**config.mk**
```make
export PLATFORM = ihp-sg13g2
export DESIGN_NAME = mac8_acc_ctrl
export DESIGN_NICKNAME = d
export VERILOG_FILES = /design/src/rtl/mac8_pkg.sv /design/src/rtl/reversible_16bit_adder.sv /design/src/rtl/mac8_acc_ctrl.sv
export SDC_FILE = /design/constraint.sdc
export NUM_CORES = 1
export LEC_CHECK = 0
export ABC_AREA = 1
export CORE_UTILIZATION = 30
export CTS_CLUSTER_DIAMETER = 50
export CTS_CLUSTER_SIZE = 7
export DETAILED_ROUTE_END_ITERATION = 6
export DONT_BUFFER_PORTS = 1
export PLACE_DENSITY = 0.43
export REMOVE_ABC_BUFFERS = 1
export SYNTH_ARGS = -nofsm -noshare
export SYNTH_HDL_FRONTEND = slang
export SYNTH_SLANG_ARGS = --single-unit
```
**constraint.sdc**
```tcl
create_clock -name clk -period 5.9 [get_ports clk]
set_input_delay 0.295 -clock clk [delete_from_list [all_inputs] [get_ports clk]]
set_output_delay 0.295 -clock clk [all_outputs]
set_load 0.01 [all_outputs]
```
**src/rtl/mac8_pkg.sv**
```systemverilog
// Shared constants and state encoding for the MAC8 accumulate/control stage.
package mac8_pkg;

   localparam int ACC_W = 16;
   localparam int CNT_W = 8;

   localparam logic [ACC_W-1:0] ACC_MAX = '1;

   typedef enum logic [1:0] {
      IDLE   = 2'd0,
      ACCUM  = 2'd1,
      OUTPUT = 2'd2
   } acc_state_t;

endpackage

```
**src/rtl/reversible_16bit_adder.sv**
```systemverilog
// 16-bit ripple adder built from Peres-gate style full-adder cells (sum = a^b^c,
// carry = ab ^ (a^b)c), purely combinational.
module reversible_16bit_adder (
   input  logic [15:0] a,
   input  logic [15:0] b,
   input  logic        cin,
   output logic [15:0] sum,
   output logic        carry
);

   always_comb begin
      logic [16:0] c;
      c     = '0;
      sum   = '0;
      c[0]  = cin;
      for (int i = 0; i < 16; i++) begin
         sum[i]   = a[i] ^ b[i] ^ c[i];
         c[i + 1] = (a[i] & b[i]) ^ ((a[i] ^ b[i]) & c[i]);
      end
      carry = c[16];
   end

endmodule

```
**src/rtl/mac8_acc_ctrl.sv**
```systemverilog
// MAC8 accumulator/control stage: sums a programmed number of product beats
// through the reversible adder and hands the result out on a valid/ready port.
module mac8_acc_ctrl
   import mac8_pkg::*;
#(
   parameter int ACC_W    = mac8_pkg::ACC_W,
   parameter int CNT_W    = mac8_pkg::CNT_W,
   parameter bit SATURATE = 1'b1
) (
   input  logic             clk,
   input  logic             rst,
   input  logic             start,
   input  logic [CNT_W-1:0] len,
   input  logic             in_valid,
   input  logic [ACC_W-1:0] in_data,
   output logic             in_ready,
   output logic             out_valid,
   input  logic             out_ready,
   output logic [ACC_W-1:0] out_acc,
   output logic             out_ovf,
   output logic             busy
);

   acc_state_t       state;
   logic [ACC_W-1:0] acc;
   logic [CNT_W-1:0] cnt;
   logic [CNT_W-1:0] len_q;
   logic             ovf;

   logic [ACC_W-1:0] add_sum;
   logic             add_carry;
   logic [ACC_W-1:0] acc_next;
   logic             ovf_next;
   logic             last_beat;

   reversible_16bit_adder u_adder (
      .a     (acc),
      .b     (in_data),
      .cin   (1'b0),
      .sum   (add_sum),
      .carry (add_carry)
   );

   // Once clamped to all-ones, any nonzero beat carries again, so saturation sticks.
   always_comb begin
      acc_next  = (add_carry && SATURATE) ? ACC_MAX : add_sum;
      ovf_next  = ovf | add_carry;
      last_beat = (cnt == len_q - CNT_W'(1));
   end

   assign in_ready = (state == ACCUM);
   assign busy     = (state != IDLE);

   always_ff @(posedge clk) begin
      if (rst) begin
         state     <= IDLE;
         acc       <= '0;
         cnt       <= '0;
         len_q     <= '0;
         ovf       <= 1'b0;
         out_valid <= 1'b0;
         out_acc   <= '0;
         out_ovf   <= 1'b0;
      end else begin
         case (state)
            IDLE: begin
               if (start) begin
                  acc   <= '0;
                  cnt   <= '0;
                  ovf   <= 1'b0;
                  len_q <= len;
                  if (len == '0) begin
                     state     <= OUTPUT;
                     out_valid <= 1'b1;
                     out_acc   <= '0;
                     out_ovf   <= 1'b0;
                  end else begin
                     state <= ACCUM;
                  end
               end
            end
            ACCUM: begin
               if (in_valid) begin
                  acc <= acc_next;
                  ovf <= ovf_next;
                  // The result register loads on the same edge as the final beat.
                  if (last_beat) begin
                     state     <= OUTPUT;
                     out_valid <= 1'b1;
                     out_acc   <= acc_next;
                     out_ovf   <= ovf_next;
                  end else begin
                     cnt <= cnt + CNT_W'(1);
                  end
               end
            end
            OUTPUT: begin
               if (out_ready) begin
                  state     <= IDLE;
                  out_valid <= 1'b0;
               end
            end
            default: state <= IDLE;
         endcase
      end
   end

endmodule

```
==> results of run 1 <==
## cells in the final DEF (no fill, tap or decap)
master	netlist	routed
a21oi_1	48	48
dfrbpq_1	53	53
xnor2_1	27	27
buf_1	11	20
nor3_2	1	1
and2_1	2	2
nand2_1	64	64
nand4_1	1	1
a22oi_1	1	1
nor2_2	2	2
nor2b_1	1	1
inv_1	34	37
tiehi	1	53
xor2_1	13	13
nand3_1	18	18
nor4_1	2	2
nand2_2	36	36
o21ai_1	30	30
nand2b_1	1	1
buf_4	2	9
a221oi_1	1	1
nor2_1	23	23
nor3_1	11	11
## report_power, final
| group | internal [W] | switching [W] | total (W) |
|---|---|---|---|
| Combinational | 0.000128 | 0.000226 | 0.000354 |
| Clock | 0.0000580 | 0.0000825 | 0.000141 |
| Sequential | 0.000615 | 0.0000579 | 0.000673 |
| Total | 0.000801 | 0.000366 | 0.00117 |
## worst max path at each step
stage	startpoint	endpoint	slack [ns]	depth (start not counted)
2_1_floorplan	state[0]	out_acc[0]	3.44	9
3_3_place_gp	in_data[1]	acc[3]	3.34	34
3_5_place_dp	in_data[1]	acc[1]	3.29	34
4_1_cts	acc[0]	acc[1]	3.33	34
5_1_grt	acc[0]	acc[1]	3.10	34
6_report	acc[0]	acc[1]	3.38	34
## area by class of cell
class                   count  area, µm²  share of cell area, %
tie cells                  53        385                   6.24
inverters                  34        185                   3.00
clock inverters             3       16.3                  0.265
clock buffers               9        131                   2.12
repair buffers             20        145                   2.35
multi-input cells         282       2710                   43.9
flip-flops and latches     53       2600                   42.1
## cells in the mapped netlist
| master | number |
|---|---|
| xnor2_1 | 27 |
| a21oi_1 | 48 |
| nand2_2 | 36 |
| nor3_1 | 11 |
| buf_1 | 11 |
| xor2_1 | 13 |
| nor2_2 | 2 |
| nand2_1 | 64 |
| nor2_1 | 23 |
| and2_1 | 2 |
| nand4_1 | 1 |
| a22oi_1 | 1 |
| buf_4 | 2 |
| nand3_1 | 18 |
| nor2b_1 | 1 |
| nor3_2 | 1 |
| dfrbpq_1 | 53 |
| tiehi | 1 |
| buf_8 | 3 |
| o21ai_1 | 30 |
| nor4_1 | 2 |
| a221oi_1 | 1 |
| nand2b_1 | 1 |
| inv_1 | 34 |
## cell families (layout without fill, tap and decap cells)
group	after synthesis	in the layout
and+or+nand+nor	162	162
AOI/OAI and AO/OA	80	80
DFF	53	53
buffers and inverters	50	66
xor gates and xnor gates	40	40
other	1	53
## per-stage QoR
step | utilization, % | hold slack [ns] | setup WS [ns] | cells | total power, W
after floorplan | - | 0.277 | 3.44 | 422 | 0.000932
after global placement | 32.2 | 0.292 | 3.34 | 442 | 0.00105
after detailed placement | 32.2 | 0.300 | 3.29 | 442 | 0.00104
after CTS | 33.0 | 0.0979 | 3.33 | 454 | 0.00119
after global routing | 33.0 | 0.0824 | 3.10 | 454 | 0.00126
final | 33.0 | 0.105 | 3.38 | 454 | 0.00117
## flip-flops by register name (all words and copies together), names as in the netlist
register / flops
acc: 16
cnt: 8
len_q: 8
out_acc: 16
out_ovf: 1
out_valid: 1
ovf: 1
state: 2
## critical path: cells and delay by family (launching register included)
family,cells,cell delay (ns)
simple gates,30,1.63
buf+inv,2,0.34
compound gates,2,0.22
flops,1,0.23
## layer usage
layer	GRT usage [%]	wire, µm	up-vias
Metal5	0	0	-
Metal2	11.9	5470	1062
Metal4	0	99	0
Metal3	8.68	4890	13
Metal1	-	-	1369
==> results.cfg, run 1 <==
[run_status]
status = completed

[floorplanning]
design.core.area_um2 = 18700
die_area_um2 = 29800
io_pins = 49
row_count = 36
start_util_pct = 30.4
taps = 0
die_x_um = 173
die_h_um = 173

[pwr]
ir_drop_v = 0.00187
p_leak_nw = 795
power_density_nw_per_um2 = 190

[drt]
wl_per_cell_um = 23.0
drc = 0
vias = 2444
drt_first_pass_iters = 4
viasPerCell = 5.38
wl_um = 10500
antenna_left = 0
drt_iter0_drc = 79

[cts]
h-tree-depth = 3
ctsHoldBuffers = 0
cts_tree = done
clockBufferDepth = 2
path_clk_slew_ns = 0.06
numCtsBuffers = 9
cts.sink_count = 53
post_cts_resized = 0
cts_setup_buffers = 0
clock-root-buffer = buf_4
clock_latency_ns = 0.24

[synthesis]
synth_compound_area_share_pct = 12.9
yosys_warnings = 1
synth_area_um2 = 5680
synth-seq-cells = 53
synth_top_area_cell = dfrbpq_1
synthMuxAreaShare_pct = 0
seq_area_frac_synth_pct = 45.7
synth_area_per_cell_um2 = 14.7
synth_top_area_share_pct = 45.7
yosysUniqueCellTypes = 24
synth_comb_area_leader = simple AND/OR/NAND/NOR gates
ys_top_cells_by_area = dfrbpq_1 (46%), nand2_1 (8.2%), a21oi_1 (7.7%)
synth_xor_area_share_pct = 10.2
syn_inst = 386
yosys.area_share.simple_pct = 24.6

[sta]
tightest_slew_ns = 0.310
maxSlewViolCount = 0
post-route-period-util_pct = 42.7
setup_tns_ns = 0
maxSlewHeadroom_pct = 87.6
fmax_ghz = 0.397
drv_fanout = 0
finalSetupViolCount = 0
hold_viol_final = 0
rsz0062_at_grt = false
min_period_ns = 2.52
fin_skew_ns = 0.00845

[worst_hold_path]
hp-class = in -> reg
hold_start = rst
min_to = acc[7]
hold_depth = 1

[global_route]
grt_pass1_vias = 2639
grt_use_total_pct = 5.08
grt_pass1_wl_um = 16600
antenna_found_initial = 0
grt_max_degree = 24
grt_overflow_total = 0

[place]
place_area_um2 = 6020
port_buffers = 0
hpwlAfterDp_um = 8120
place.gp.congestion = 0.467

[finish]
syn2layout_area_growth_pct = 8.63
fillers = 1264
drive_gt1_share_pct = 10.6
n_antenna_cell = 0
post-route-cell-area_um2 = 6170
fin_nets = 482

[critical_path]
critPathCaptureType = flop
cp_max_fo = 8
reg2reg_depth = 34
r2r-start = acc[0]
regToRegSetupSlack_ns = 3.38
slowest_stage = dfrbpq_1
slowest_delay_ns = 0.23
crit_arrival_ns = 2.64
start_kind = flop
path_class = reg -> reg
crit_top_cell = nand2_2
reg2reg_to = acc[1]
worstPathRequired_ns = 6.02

[run]
drv_cap = 0
Power figures use the tool's default switching activity.
==> run 2, diff against run 1 <==
- ABC_AREA: 1 -> 0
- clock period: 5.9 -> 2.35 ns (I/O delays scaled with it)
==> run 2 against run 1 <==
Compared with the run above: the run now ends with negative hold slack unresolved; design area grew 18%; die area grew 16%; non-clock buffer count grew 7; critical path type unchanged.
==> results.cfg, run 2 <==
[sta]
hold_viol_final = 1
fin_skew_ns = 0.00389
finalSetupViolCount = 0
setup_tns_ns = 0
maxSlewHeadroom_pct = 87.2
fmax_ghz = 0.495
holdWs_ns = -0.00301
rsz0062_at_grt = false
maxSlewViolCount = 0
post-route-period-util_pct = 86.0
drv_fanout = 0
tightest_slew_ns = 0.321
min_period_ns = 2.02

[critical_path]
start_kind = flop
path_class = reg -> reg
regToRegSetupSlack_ns = 0.33
worstPathRequired_ns = 2.40
cp_max_fo = 8
crit_arrival_ns = 2.07
r2r-start = len_q[1]
reg2reg_depth = 12
reg2reg_to = out_acc[3]
worstSetupStartpoint = len_q[1]
critPathCaptureType = flop

[cts]
post_cts_resized = 0
cts.sink_count = 53
path_clk_slew_ns = 0.03
clockBufferDepth = 2
clock-root-buffer = buf_8
h-tree-depth = 3
cts_tree = done
numCtsBuffers = 9
clock_latency_ns = 0.18

[floorplanning]
start_util_pct = 30.8
taps = 0
io_pins = 49
row_count = 39
design.core.area_um2 = 22100
die_x_um = 185
die_area_um2 = 34400
die_h_um = 185

[finish]
regArea_um2 = 2600
fillers = 1496
fin_nets = 563
top_regs = acc x16, out_acc x16
drive_gt1_share_pct = 2.62
layout_common_cells = dfrbpq_1 (53), tiehi (53), nand2_1 (45)
multi_input_area_um2 = 3740
syn2layout_area_growth_pct = 7.19
n_antenna_cell = 0

[pwr]
ir_drop_v = 0.00307
power_density_nw_per_um2 = 271
p_leak_nw = 942

[synthesis]
synth-seq-cells = 53
synth_area_um2 = 6790
seq_area_frac_synth_pct = 38.2
yosys_warnings = 1
post-synth-top-count-cell = dfrbpq_1
syn_inst = 481
ys_top_cells_by_area = dfrbpq_1 (38%), a21oi_1 (5.7%), o21ai_1 (5.1%)
yosysUniqueCellTypes = 32
synth_top_area_cell = dfrbpq_1
dominantRegCellSynth = dfrbpq_1
synth_top_area_share_pct = 38.2
synth_area_per_cell_um2 = 14.1
ys_top_cells_by_count = dfrbpq_1 (53), nand2_1 (45), a21oi_1 (43)

[run]
drv_cap = 0

[drt]
viasPerCell = 6.09
wl_per_cell_um = 25.9
drt_iter0_drc = 142
wl_um = 13900
vias = 3257
drc = 0
drt_first_pass_iters = 4
antenna_left = 0

[worst_hold_path]
min_to = cnt[0]
hp-class = in -> reg
hold_depth = 1
hold_start = rst

[global_route]
grt_pass1_vias = 3268
antenna_found_initial = 0
grt_overflow_total = 0
grt_pass1_wl_um = 21600
grt_max_degree = 37
grt_use_total_pct = 5.55

[place]
port_buffers = 0
hpwlAfterDp_um = 11000
place.gp.congestion = 0.493

[run_status]
status = finished, violations left
violations = negative hold slack
-- run 2: cells by family (layout without fill, tap and decap cells) --
logic type,after synthesis,in the layout,share of synthesized area [%]
buf+inv,56,58,6.60
simple gates,211,211,28.6
compound gates,121,121,18.0
mux,2,2,0.535
xor+xnor,37,37,7.91
other cells,1,53,0.107
flops,53,53,38.2
-- run 2: worst max-delay path by stage --
stage	end	cells after the start
after floorplan	out_acc[10]	9
after global placement	out_acc[5]	10
after detailed placement	out_acc[7]	10
after CTS	out_acc[7]	10
after global routing	out_ovf	12
final	out_acc[3]	12
-- run 2: what timing repair did --
item	in CTS	in global routing
setup buffers	0	2
hold endpoints to repair	1	4
endpoints found under the setup margin	0	5
hold buffers	1	2
-- run 2: layout make-up --
type                       instances  share of cell area (%)
clock buffer                       9                    2.92
clock inverter                     3                   0.224
inverter                          19                    1.42
multi-input combinational        371                    51.4
sequential                        53                    35.7
tie                               53                    5.29
timing repair buffer              27                    3.12
-- run 2: routing by layer --
| layer | part of all wire, % | wire (µm) | global-route usage (%) |
|---|---|---|---|
| Metal4 | 1.5 | 203 | 0 |
| Metal3 | 46 | 6450 | 9.42 |
| Metal5 | 0.15 | 21 | 0 |
| Metal2 | 52 | 7200 | 13.1 |
-- run 2: stage by stage --
step / instances / util, % / cell area [µm²] / total power, W / setup WS, ns
floorplan: 496 / - / 6820 / 0.00142 / 0.0329
global placement: 518 / 31.6 / 6980 / 0.00146 / 0.290
detailed placement: 518 / 31.6 / 6980 / 0.00147 / 0.201
CTS: 531 / 32.7 / 7230 / 0.00199 / 0.185
global route: 535 / 33.0 / 7280 / 0.00206 / 0.0841
finish: 535 / 33.0 / 7280 / 0.00197 / 0.328
-- run 2: power breakdown --
group | internal [W] | switching (W) | total [W]
sequential | 0.00125 | 0.0000166 | 0.00126
combinational | 0.0000754 | 0.000118 | 0.000193
clock | 0.000286 | 0.000232 | 0.000519
total | 0.00161 | 0.000366 | 0.00197
-- run 2: critical path, stage by stage, from the launching register on --
cell and delay [ns]:
dfrbpq_1 0.23, nor4_2 0.25, and2_1 0.17, mux2_1 0.11, a22oi_1 0.08, nor4_2 0.23
a22oi_1 0.15, buf_1 0.12, buf_1 0.15, buf_1 0.17, nor2_1 0.09, a21oi_1 0.05
o21ai_1 0.08
==> run 3, diff against run 2 <==
- CORE_UTILIZATION: 30 -> 38
- CTS_CLUSTER_DIAMETER: 50 -> 30
- PLACE_DENSITY: 0.43 -> 0.52
==> run 3 against run 2 <==
Compared with the run above: the run now ends clean; clock-buffer cell count is the same; critical path depth is the same; utilization grew 10 points; flip-flop and latch count is the same; cell count grew 3.2%; largest power group unchanged; critical path type unchanged; non-clock buffer count grew 17; routed wire length is essentially flat; hold slack gained 0.0095 ns; sequential share of layout area shrank 0.59 points.
==> results.cfg, run 3 (same netlist as run 2, synthesis figures left out) <==
[drt]
vias = 3364
viasPerCell = 6.09
wl_per_cell_um = 25.1
antenna_left = 0
drt_first_pass_iters = 4
drc = 0
drt_iter0_drc = 142
wl_um = 13900

[finish]
drive_gt1_share_pct = 2.90
fin_nets = 580
layout_common_cells = dfrbpq_1 (53), tiehi (53), nand2_1 (45)
top_regs = acc x16, out_acc x16
n_antenna_cell = 0
syn2layout_area_growth_pct = 9.01

[critical_path]
start_kind = flop
crit_arrival_ns = 2.19
path_class = reg -> reg
reg2reg_to = out_acc[2]
worstPathCellList = nor4_2, xnor2_1, a21o_1, a22oi_1, nor4_2, a22oi_1, buf_1, buf_1, buf_1, nor2_1, a21oi_1, o21ai_1
slowest_stage = nor4_2
cp_max_fo = 8
reg2reg_depth = 12
critPathCaptureType = flop
r2r-start = len_q[0]
path_delay_family = simple AND/OR/NAND/NOR gates
cp_num_buf_inv = 3
worstSetupStartpoint = len_q[0]
crit_top_cell = buf_1
regToRegSetupSlack_ns = 0.27
worstPathRequired_ns = 2.46
slowest_delay_ns = 0.25

[floorplanning]
die_area_um2 = 28400
die_h_um = 169
design.core.area_um2 = 17100
die_x_um = 169
row_count = 34
start_util_pct = 39.7
taps = 0
io_pins = 49

[sta]
rsz0062_at_grt = false
tightest_slew_ns = 0.411
fmax_ghz = 0.482
drv_fanout = 0
hold_viol_final = 0
maxSlewViolCount = 0
min_period_ns = 2.08
finalSetupViolCount = 0
setup_tns_ns = 0
maxSlewHeadroom_pct = 83.6
fin_skew_ns = 0.00515
post-route-period-util_pct = 88.3
setup_ws_ns = 0.274

[worst_hold_path]
hp-class = in -> reg
min_to = out_acc[15]
hold_start = rst
hold_depth = 2

[global_route]
grt_pass1_vias = 3426
top_usage_layer = Metal2
grt_use_total_pct = 6.69
grt_use_metal3_pct = 10.7
grt_max_degree = 24
grtUsagemetal2_pct = 16.7
antenna_found_initial = 0
grtUsagemetal4_pct = 0
grt_pass1_wl_um = 21900
grt_overflow_total = 0

[cts]
clock-root-buffer = buf_4
clockBufferDepth = 2
h-tree-depth = 3
clock_latency_ns = 0.24
cts_tree = done
path_clk_slew_ns = 0.05
numCtsBuffers = 9
cts.sink_count = 53

[place]
place.gp.congestion = 0.462
port_buffers = 0
dp_worst_setup_slack_ns = 0.0713
hpwlAfterDp_um = 10500

[pwr]
p_leak_nw = 623
ir_drop_v = 0.00249
power_density_nw_per_um2 = 245

[run_status]
status = completed

[run]
drv_cap = 0
run 3: final cells by class:
class                   count  area [µm²]
flip-flops and latches     53        2600
multi-input cells         371        3740
tie cells                  53         385
repair buffers             44         432
inverters                  19         103
clock buffers               9         131
fillers                  1096        9690
clock inverters             3        16.3
run 3: worst max-delay path by stage:
stage | endpoint | slack [ns] | cells past startpoint
finish | out_acc[2] | 0.27 | 12
global route | out_acc[3] | 0.04 | 12
CTS | out_acc[4] | 0.03 | 10
detailed placement | out_acc[4] | 0.07 | 10
global placement | out_acc[2] | 0.15 | 10
floorplan | out_acc[10] | 0.03 | 9
run 3: what timing repair did:
action	in CTS	in global routing
setup buffers	0	8
hold endpoints to repair	24	0
endpoints found under the setup margin	0	8
hold buffers	11	0
gates resized for setup	0	1
run 3: worst register-to-register path: cells and delay by family, from the launching register on:
kind / cells / stage delay, ns
AND/OR/NAND/NOR: 3 / 0.55
flip-flops: 1 / 0.24
buffers and inverters: 3 / 0.50
AO/OA/AOI/OAI: 5 / 0.53
XOR/XNOR: 1 / 0.14
run 3: metal layers:
layer / wire length (µm) / vias up
Metal5: 0 / -
Metal4: 147 / 0
Metal3: 6280 / 29
Metal2: 7430 / 1527
Metal1: - / 1808
run 3: stage by stage:
step           total power (W)  hold WS (ns)  utilization [%]  cell area [µm²]  instances
6_report               0.00182       0.00646             43.3             7400        552
5_1_grt                0.00189        0.0141             43.3             7400        552
4_1_cts                0.00183        0.0209             42.8             7310        541
3_5_place_dp           0.00146         0.211             40.9             6990        518
3_3_place_gp           0.00146         0.207             40.9             6990        518
2_1_floorplan          0.00142         0.170                -             6820        496
run 3: report_power, final:
part / total (W) / internal [W] / switching (W)
Sequential: 0.00126 / 0.00124 / 0.0000163
Clock: 0.000354 / 0.000145 / 0.000208
Combinational: 0.000207 / 0.0000836 / 0.000123
Total: 0.00182 / 0.00147 / 0.000347
